### src/rtl/tree_hash_pipe.sv
// Pipelined XOR-fold hash: zero-pads the input to a power-of-two count of OUT_WIDTH chunks,
// folds chunk pairs one register level at a time, then masks the surviving chunk.
module tree_hash_pipe #(
   parameter int IN_WIDTH  = 40,
   parameter int OUT_WIDTH = 8
) (
   input  logic                 clk,
   input  logic                 rst,
   input  logic                 valid_in_RnnH,
   output logic                 ready_out_RnnH,
   input  logic [IN_WIDTH-1:0]  in_RnnH,
   input  logic [OUT_WIDTH-1:0] mask_RnnH,
   output logic                 valid_out_RnnH,
   input  logic                 ready_in_RnnH,
   output logic [OUT_WIDTH-1:0] out_RnnH
);

   localparam int NRAW   = (IN_WIDTH + OUT_WIDTH - 1) / OUT_WIDTH;
   localparam int LEVELS = $clog2(NRAW);
   localparam int NCHUNK = 1 << LEVELS;
   localparam int PADW   = NCHUNK * OUT_WIDTH;

   logic [PADW-1:0]      data_q [LEVELS+1];
   logic [PADW-1:0]      data_d [LEVELS+1];
   logic [OUT_WIDTH-1:0] mask_q [LEVELS+1];
   logic [OUT_WIDTH-1:0] mask_d [LEVELS+1];
   logic [LEVELS:0]      vld_q;
   logic [LEVELS:0]      vld_d;
   logic                 pipe_en;

   // The whole pipe advances together; it only stalls on an unaccepted result.
   assign pipe_en        = ~vld_q[LEVELS] | ready_in_RnnH;
   assign ready_out_RnnH = pipe_en;

   always_comb begin
      data_d[0]                = '0;
      data_d[0][IN_WIDTH-1:0]  = in_RnnH;
      mask_d[0]                = mask_RnnH;
      vld_d[0]                 = valid_in_RnnH & pipe_en;
      for (int k = 1; k <= LEVELS; k++) begin
         data_d[k] = '0;
         // Level k keeps NCHUNK>>k chunks; chunk i pairs with chunk i+N of the level before.
         for (int i = 0; i < NCHUNK / 2; i++) begin
            if (i < (NCHUNK >> k)) begin
               data_d[k][i*OUT_WIDTH +: OUT_WIDTH] =
                  data_q[k-1][i*OUT_WIDTH +: OUT_WIDTH] ^
                  data_q[k-1][(i + (NCHUNK >> k))*OUT_WIDTH +: OUT_WIDTH];
            end
         end
         mask_d[k] = mask_q[k-1];
         vld_d[k]  = vld_q[k-1];
      end
   end

   always_ff @(posedge clk or posedge rst) begin
      if (rst) begin
         vld_q <= '0;
         for (int k = 0; k <= LEVELS; k++) begin
            data_q[k] <= '0;
            mask_q[k] <= '0;
         end
      end else if (pipe_en) begin
         vld_q <= vld_d;
         for (int k = 0; k <= LEVELS; k++) begin
            data_q[k] <= data_d[k];
            mask_q[k] <= mask_d[k];
         end
      end
   end

   assign valid_out_RnnH = vld_q[LEVELS];
   assign out_RnnH       = data_q[LEVELS][OUT_WIDTH-1:0] & mask_q[LEVELS];

endmodule

### config.mk
export PLATFORM = ihp-sg13g2
export DESIGN_NAME = tree_hash_pipe
export DESIGN_NICKNAME = d
export VERILOG_FILES = /design/src/rtl/tree_hash_pipe.sv
export SDC_FILE = /design/constraint.sdc
export NUM_CORES = 1
export LEC_CHECK = 0
export ABC_AREA = 1
export BUFFER_PORTS_ARGS = -buffer_cell sg13g2_buf_2
export CAP_MARGIN = 20
export CORE_AREA = 20 20 157 160
export DETAILED_ROUTE_END_ITERATION = 8
export DIE_AREA = 0 0 177 180
export HOLD_SLACK_MARGIN = 0.12
export PLACE_DENSITY = 0.83
export SLEW_MARGIN = 20
export SYNTH_ARGS = -nofsm -noshare
export SYNTH_HDL_FRONTEND = slang
export SYNTH_SLANG_ARGS = --single-unit
### constraint.sdc
create_clock -name clk -period 3.4 [get_ports clk]
set_input_delay 0 -clock clk [delete_from_list [all_inputs] [get_ports clk]]
set_output_delay 0 -clock clk [all_outputs]
set_load 0.05 [all_outputs]
==> metrics.cfg, run 1 <==
[timing]
worstMarginPinSlew_ns = 0.258
drv_fanout = 1
skew_ns = 0.0140
setup-violations-final = 0
fin_crit_sh_pct = 44.3
slew_headroom_pct = 89.7
fmax_mhz = 665
fin_tns_setup_ns = 0
rsz0062_at_grt = no
min_period_ns = 1.50
maxSlewViolCount = 0
hold_viol_final = 0

[worst_setup_path]
crit_path_end_kind = register
rr_endpoint = data_q[204]
worst_path_max_delay_cell = buf_1
startpoint = vld_q[3]
crit_arrival_ns = 1.80
rr_startpoint = vld_q[3]
reg2reg_depth = 8
crit_buf_inv = 5
crit_family = buffers and inverters
cp_slowest_stage_delay_ns = 0.21
crit_top_cell = buf_1
crit_type = reg2reg
crit_chain = nand2_2 -> buf_1 -> buf_1 -> buf_1 -> buf_1 -> buf_1 -> nand2_1 -> o21ai_1
cp.required_ns = 3.69
worstPathMaxFanout = 8
cp.depth = 8
r2r_slack_ns = 1.90
critical_path.endpoint = data_q[204]
worst_setup_path_start_kind = register

[global_routing]
grt_overflow = 0
first_global_vias = 5151
antenna_found_initial = 0
grt_max_degree = 17
grt_pass1_wl_mm = 34.6
grt_usage_pct = 9.46

[min_path]
min-delay-path-class = in2reg
hp-start = in_RnnH[18]

[final_layout]
num_antenna_cells = 0
multi_input_area_um2 = 2910
syn_to_final_growth_pct = 26.6
fin_nets = 949
seqCellArea_um2 = 6470
drive_gt1_share_pct = 12.6
fillers = 707
final_area_um2 = 13500

[route]
drc = 0
dr.pass1.iters = 4
dr_total_vias = 5336
ant_nets = 0
wl_mm = 21.5
post_drt_via_cell_ratio = 5.94
wl_per_cell_um = 23.9
drtIter0Drc = 397

[floorplanning]
core_um2 = 18600
die_w_um = 177
dieHeight_um = 180
io_pins = 62
taps = 0
dieArea_um2 = 31900
row_count = 36
start_util_pct = 57.4

[yosys]
avgSynthCellArea_um2 = 16.4
syn-instance-count = 654
yosysWarnings = 1
synth_top_area_share_pct = 60.5
synth_top_area_cell = dfrbpq_1
synth_area_um2 = 10700
synthTopCellsByCount = nand2_1 (227), dfrbpq_1 (132), inv_1 (123)
ys_types = 14
ys_seq_elements = 132
synth_fp_nets = 706
synth.area.top_cells = dfrbpq_1 (60%), nand2_1 (15%), o21ai_1 (7.6%)
yosysMostFrequentCell = nand2_1
seq_area_frac_synth_pct = 60.5
synth_ff_type = dfrbpq_1

[cts]
clkLatencyLatePin_ns = 0.44
cts_sinks = 132
postCtsResizedCells = 0
ctsHoldBuffers = 94
cts_setup_buffers = 0
path_clk_slew_ns = 0.04
cts_tree = built
htree_levels = 5
clk_path_buf_depth = 3
cts-root-buf = buf_4
cts_buffers = 49

[power]
power_density_nw_per_um2 = 408
peakVddDrop_mv = 9.25
p_leak_uw = 0.448
power_uw = 5520

[run_status]
violations = max-fanout violations
run_status = finished with violations

[placed_design]
placed_area_um2 = 11100
hpwl_mm = 12.4
portBuffers = 61
gp_congestion = 0.512

[run]
cap_violations = 0

## power breakdown
part	switching [µW]	internal (µW)
clock	457	702
sequential	238	2960
combinational	746	419
total	1440	4080
## placed cells by master (no fill, tap or decap), types with 9 or more instances in the layout
cell,instances
nand2_1,227
dfrbpq_1,132
inv_1,127
dlygate4sd3_1,97
o21ai_1,90
buf_1,63
buf_2,61
buf_4,33
nand3_1,32
buf_8,16
nor2_1,9
a21oi_1,9
## registers in the layout (all words and copies together), names as in the netlist
name,cells
data_q,96
vld_q,4
mask_d,24
mask_q,8
## logic make-up after synthesis
family | count (synthesis) | share of synthesized area [%]
AO/OA/AOI/OAI | 99 | 8.40
buffers and inverters | 154 | 12.3
flip-flops | 132 | 60.5
AND/OR/NAND/NOR | 269 | 18.8
## worst reg2reg max path: stages (launching register included)
cell	delay, ns
dfrbpq_1	0.18
nand2_2	0.09
buf_1	0.16
buf_1	0.19
buf_1	0.19
buf_1	0.21
buf_1	0.20
nand2_1	0.09
o21ai_1	0.06
## per-layer routing
metal / GRT usage, % / vias to the layer above / wire (µm) / part of all wire [%]
Metal1: - / 2576 / - / -
Metal2: 27.1 / 2498 / 12000 / 56
Metal5: 0 / - / 35 / 0.16
Metal4: 0.878 / 7 / 1710 / 8.0
Metal3: 11.7 / 255 / 7750 / 36
## worst min-delay path by stage
stage | depth (start not counted) | end | slack (ns)
after floorplan | 2 | data_q[192] | 0.1
after global placement | 3 | data_q[217] | 0.16
after detailed placement | 3 | mask_d[23] | 0.17
after CTS | 4 | data_q[216] | 0.12
after global routing | 4 | data_q[221] | 0.13
final | 4 | data_q[210] | 0.14
## metrics by stage
step	hold slack (ns)	utilization [%]	instances	setup slack, ns
after floorplan	0.0994	-	654	0.936
after global placement	0.165	59.5	749	2.08
after detailed placement	0.168	59.5	749	2.00
after CTS	0.121	72.5	896	1.98
after global routing	0.128	72.7	899	1.73
final	0.144	72.7	899	1.90
## layout make-up
class / count / area share [%]
Timing Repair Buffer: 221 / 19.2
Sequential cell: 132 / 47.8
Inverter: 125 / 5.08
Multi-Input combinational cell: 368 / 21.5
Clock buffer: 49 / 6.33
Clock inverter: 4 / 0.161
Note: power is estimated with default switching activity, not from simulation.
==> run 2: changes to the inputs <==
==> constraint.sdc (replaced) <==
create_clock -name clk -period 1.6 [get_ports clk]
set_input_delay 0 -clock clk [delete_from_list [all_inputs] [get_ports clk]]
set_output_delay 0 -clock clk [all_outputs]
set_load 0.05 [all_outputs]
==> run 2 against run 1 <==
  * The run still ends with max-fanout violations unresolved
  * Final cell count rose by 2.1%
  * Total power rose by 110%
  * Utilization rose by 1.3 points
  * Count of clock-buffer cells in the layout did not move
  * Largest cell class unchanged
  * Register-to-register slack got worse by 1.8 ns
  * Non-clock buffer count rose by 19
  * Hold slack improved by 0.013 ns
  * Wire length fell by 0.73%
==> metrics.cfg, run 2 (synthesis results as in run 1) <==
[run_status]
run_status = finished with violations
violations = max-fanout violations

[worst_setup_path]
cp.depth = 7
crit_chain = nand2_2 -> buf_2 -> buf_1 -> buf_2 -> nand2_1 -> o21ai_1 -> dlygate4sd3_1
reg2reg_depth = 7
worstPathMaxFanout = 8
crit_type = reg2reg
crit_buf_inv = 4
cp_slowest_stage_delay_ns = 0.41
crit_top_cell = buf_2
worst_path_max_delay_cell = dlygate4sd3_1
crit_path_end_kind = register
cp.required_ns = 1.92
crit_arrival_ns = 1.77
crit_family = buffers and inverters
worst_setup_path_start_kind = register

[power]
p_seq_share_pct = 57.6
peakVddDrop_mv = 17.7
clock_power_share_pct = 20.5
p_sw_share_pct = 25.9
p_leak_uw = 0.437
power_density_nw_per_um2 = 860
p_comb_share_pct = 21.9
p_sw_uw = 3070
p_int_uw = 8780

[timing]
maxSlewViolCount = 0
worstMarginPinSlew_ns = 0.235
rsz0062_at_grt = no
fmax_mhz = 687
hold_viol_final = 0
slew_headroom_pct = 90.6
skew_ns = 0.00844
holdWs_ns = 0.157
drv_fanout = 1
setup-violations-final = 0
fin_crit_sh_pct = 90.9
fin_tns_setup_ns = 0
min_period_ns = 1.45

[final_layout]
num_antenna_cells = 0
layout_common_cells = nand2_1 (227), dfrbpq_1 (132), inv_1 (126)
largest_register_ffs = 96
syn_to_final_growth_pct = 28.8
final_common_cell = nand2_1
drive_gt1_share_pct = 13.2
top_register = data_q
fin_nets = 968
layoutNonFillerInstCount = 918

[route]
post_drt_via_cell_ratio = 5.77
drc = 0
wl_per_cell_um = 23.3
ant_nets = 0
dr.pass1.iters = 5
drtIter0Drc = 343
dr_total_vias = 5301
wl_mm = 21.4

[global_routing]
grt_pass1_wl_mm = 33.7
antenna_found_initial = 0
grt_max_degree = 17
grt_overflow = 0
grt_usage_pct = 9.12
first_global_vias = 5133

[floorplanning]
core_um2 = 18600
row_count = 36
dieArea_um2 = 31900
io_pins = 62
die_w_um = 177
dieHeight_um = 180
start_util_pct = 57.4
taps = 0

[cts]
cts-root-buf = buf_4
cts_buffers = 49
cts_sinks = 132
path_clk_slew_ns = 0.04
clk_path_buf_depth = 3
cts_setup_buffers = 0
cts_tree = built
clkLatencyLatePin_ns = 0.44
htree_levels = 5

[placed_design]
dpl.cell_count = 759
portBuffers = 61
gp_congestion = 0.521
hpwl_mm = 12.7

[min_path]
worst_hold_path.num_cells = 4
min-delay-path-class = in2reg

[run]
cap_violations = 0

[run 2: cell types whose count changed in the layout (fill, tap and decap cells not counted)]
cell and delta:
buf_1 +3, buf_2 +7, dlygate4sd3_1 +9, inv_1 -1, inv_2 +1
[run 2: tightest hold or removal path: stages]
cell,delay (ns)
dlygate4sd3_1,0.36
buf_2,0.08
nand2_1,0.04
o21ai_1,0.06
[run 2: metal layers]
layer / up-vias / track usage, % / wire length [µm]
Metal5: - / 0 / 0
Metal1: 2621 / - / -
Metal3: 200 / 11.6 / 7860
Metal4: 0 / 0.418 / 1190
Metal2: 2480 / 26.1 / 12300
[run 2: final cells by class]
cell class | instances | area [µm²]
Fill cell | 688 | 4840
Inverter | 125 | 689
Clock buffer | 49 | 856
Sequential cell | 132 | 6470
Timing Repair Buffer | 240 | 2830
Clock inverter | 4 | 21.8
Multi-Input combinational cell | 368 | 2910
[run 2: through the flow]
stage	utilization (%)	setup slack (ns)	total power (µW)	instance area, µm²
after floorplan	-	0.238	8560	10700
after global placement	60.0	0.621	8800	11200
after detailed placement	60.0	0.570	8990	11200
after CTS	73.4	0.246	11600	13700
after global routing	74.0	0.0375	12400	13800
final	74.0	0.145	11800	13800
[run 2: timing repair]
item,4_1_cts,5_1_grt
endpoints found under the setup margin,0,1
resized for setup,0,1
hold endpoints to repair,112,7
hold buffers,99,7
[run 2: power groups by stage]
stage | combinational (µW) | sequential (µW) | clock, µW
floorplan | 1870 | 6680 | 0
global placement | 2050 | 6750 | 0
detailed placement | 2180 | 6810 | 0
CTS | 2450 | 6780 | 2420
global route | 2880 | 6900 | 2610
finish | 2590 | 6820 | 2430
[run 2: worst paths after layout]
path                                    from     endpoint  slack [ns]
worst max-delay path                vld_q[3]  data_q[211]        0.15
worst min-delay path            mask_RnnH[5]   mask_d[21]        0.16
worst max register to register      vld_q[3]  data_q[211]        0.15
worst min register to register      vld_q[1]     vld_q[2]        0.29
max in group asynchronous                rst  data_q[144]        0.74
min in group asynchronous                rst  data_q[230]        0.36
==> run 3: changes to the inputs <==
--- a/config.mk
+++ b/config.mk
@@ -5,14 +5,14 @@
 export SDC_FILE = /design/constraint.sdc
 export NUM_CORES = 1
 export LEC_CHECK = 0
-export ABC_AREA = 1
+export ABC_CLOCK_PERIOD_IN_PS = 1600
 export BUFFER_PORTS_ARGS = -buffer_cell sg13g2_buf_2
 export CAP_MARGIN = 20
-export CORE_AREA = 20 20 157 160
+export CORE_AREA = 20 20 153 156
 export DETAILED_ROUTE_END_ITERATION = 8
-export DIE_AREA = 0 0 177 180
+export DIE_AREA = 0 0 173 176
 export HOLD_SLACK_MARGIN = 0.12
-export PLACE_DENSITY = 0.83
+export PLACE_DENSITY = 0.82
 export SLEW_MARGIN = 20
 export SYNTH_ARGS = -nofsm -noshare
 export SYNTH_HDL_FRONTEND = slang
==> run 3 against run 2 <==
  * The run still ends with max-fanout violations unresolved
  * Critical path depth shrank 4
  * Utilization shrank 3.9 points
  * Via count shrank 41%
  * Largest power group unchanged
  * Register-to-register slack gained 0.35 ns
  * Maximum frequency grew 23%
  * Critical path type is now reg2out
  * Wire length shrank 29%
  * Largest cell class unchanged
  * Sequential power shrank 1%
  * Sequential cell count is the same
  * Global-route usage shrank 2.4 points
==> metrics.cfg, run 3 <==
[worst_setup_path]
cp_slowest_stage_delay_ns = 0.22
reg2reg_depth = 4
crit_arrival_ns = 1.18
crit_path_end_kind = output pin
worstPathMaxFanout = 8
rr_endpoint = mask_d[23]
crit_family = buffers and inverters
crit_chain = nand2b_1 -> buf_1 -> buf_2
crit_type = reg2out
crit_buf_inv = 2
worst_setup_path_start_kind = register
cp.required_ns = 1.60
r2r_slack_ns = 0.50
rr_startpoint = vld_q[3]
worst_path_max_delay_cell = buf_1

[floorplanning]
io_pins = 62
row_count = 35
core_um2 = 17500
die_w_um = 173
dieArea_um2 = 30400
dieHeight_um = 176
start_util_pct = 56.3
taps = 0

[yosys]
synth.area.top_cells = dfrbpq_1 (66%), mux2_1 (24%), xor2_1 (4.7%)
ys_seq_elements = 132
yosysMostFrequentCell = dfrbpq_1
synth_fp_nets = 373
syn-instance-count = 321
synth_ff_type = dfrbpq_1
avgSynthCellArea_um2 = 30.7
muxShareOfSynthArea_pct = 24.1
seq_area_frac_synth_pct = 65.5
yosysWarnings = 1
synth_top_area_share_pct = 65.5
synth_comb_area_leader = multiplexers
synth_compound_area_share_pct = 0
synth_xor_area_share_pct = 4.71
synth_top_area_cell = dfrbpq_1
synth_area_um2 = 9870
synthSimpleGateAreaFrac_pct = 0.919
synthTopCellsByCount = dfrbpq_1 (132), mux2_1 (131), xor2_1 (32)
ys_types = 8

[min_path]
hp-start = in_RnnH[5]
worst_hold_path.num_cells = 3
min-delay-path-class = in2reg
hold_end = data_q[197]

[run_status]
run_status = finished with violations
violations = max-fanout violations

[timing]
holdWs_ns = 0.135
worstMarginPinSlew_ns = 0.236
fin_tns_setup_ns = 0
skew_ns = 0.0109
fmax_mhz = 845
fin_crit_sh_pct = 74.0
drv_fanout = 1
setup-violations-final = 0
rsz0062_at_grt = no
min_period_ns = 1.18
hold_viol_final = 0
slew_headroom_pct = 90.6
maxSlewViolCount = 0

[final_layout]
syn_to_final_growth_pct = 24.4
largest_register_ffs = 96
layout_common_cells = dfrbpq_1 (132), mux2_1 (131), dlygate4sd3_1 (68)
drive_gt1_share_pct = 21.4
fin_nets = 583
final_common_cell = dfrbpq_1
top_register = data_q
fillers = 668
layoutNonFillerInstCount = 533
num_antenna_cells = 0

[power]
p_leak_uw = 0.451
peakVddDrop_mv = 18.9
power_density_nw_per_um2 = 929

[global_routing]
grt_max_degree = 17
grt_pass1_wl_mm = 23.1
grt_overflow = 0
first_global_vias = 3451
antenna_found_initial = 0
grt_usage_pct = 6.72

[route]
drc = 0
topRoutingLayerUsed = Metal4
routedLengthmetal2_mm = 8.72
post_drt_via_cell_ratio = 5.83
dr_total_vias = 3110
metal4_length_um = 267
drtIter0Drc = 100
wl_metal3_mm = 6.08
wl_mm = 15.1
dr.pass1.iters = 4
ant_nets = 0
wl_per_cell_um = 28.3

[cts]
path_clk_slew_ns = 0.04
cts_sinks = 132
clk_path_buf_depth = 3
clkLatencyLatePin_ns = 0.42
cts_setup_buffers = 0
htree_levels = 5
cts_tree = built
cts_buffers = 49
cts-root-buf = buf_4

[placed_design]
gp_congestion = 0.515
portBuffers = 61
hpwl_mm = 9.76
dpl.cell_count = 412

[run]
cap_violations = 0

run 3: per-layer routing:
| layer | GRT usage (%) | vias up |
|---|---|---|
| Metal2 | 18.5 | 1432 |
| Metal3 | 9.46 | 34 |
| Metal4 | 0.105 | 0 |
| Metal1 | - | 1644 |
| Metal5 | 0 | - |
run 3: kinds of logic after synthesis:
logic type,after synthesis
simple gates,10
flops,132
xor+xnor,32
mux,131
buf+inv,16
run 3: worst min-delay path, cell delays in order:
cell	delay [ns]
dlygate4sd3_1	0.35
buf_2	0.07
mux2_1	0.08
run 3: power breakdown:
part           internal, µW  switching [µW]  total [µW]
clock network          1490             918        2410
registers              6220             499        6720
logic                  1450             839        2280
run 3: timing repair:
item                      4_1_cts  5_1_grt
gates resized for setup         0        0
hold endpoints to repair       78        7
hold buffers                   61        7
run 3: final cells by class:
class	instances	area (µm²)	share of cell area (%)
multi-input combinational	173	2930	23.9
clock inverter	4	21.8	0.177
sequential	132	6470	52.7
inverter	1	7.26	0.0591
clock buffer	49	856	6.97
timing repair buffer	174	2000	16.3
run 3: worst max-delay path by stage:
stage,from,endpoint,slack [ns],cells after the start
after floorplan,rst,data_q[0],0.24,1
after global placement,vld_q[3],mask_d[10],0.55,4
after detailed placement,vld_q[3],data_q[210],0.52,4
after CTS,vld_q[3],ready_out_RnnH,0.40,3
after global routing,vld_q[3],ready_out_RnnH,0.34,3
final,vld_q[3],ready_out_RnnH,0.42,3
run 3: stage by stage:
step / power, µW / utilization, % / cell area, µm² / worst slack [ns]
final: 11400 / 70.1 / 12300 / 0.416
after global routing: 11900 / 70.1 / 12300 / 0.336
after CTS: 11400 / 69.4 / 12200 / 0.404
after detailed placement: 8950 / 58.7 / 10300 / 0.519
after global placement: 8840 / 58.7 / 10300 / 0.547
after floorplan: 8650 / - / 9870 / 0.238
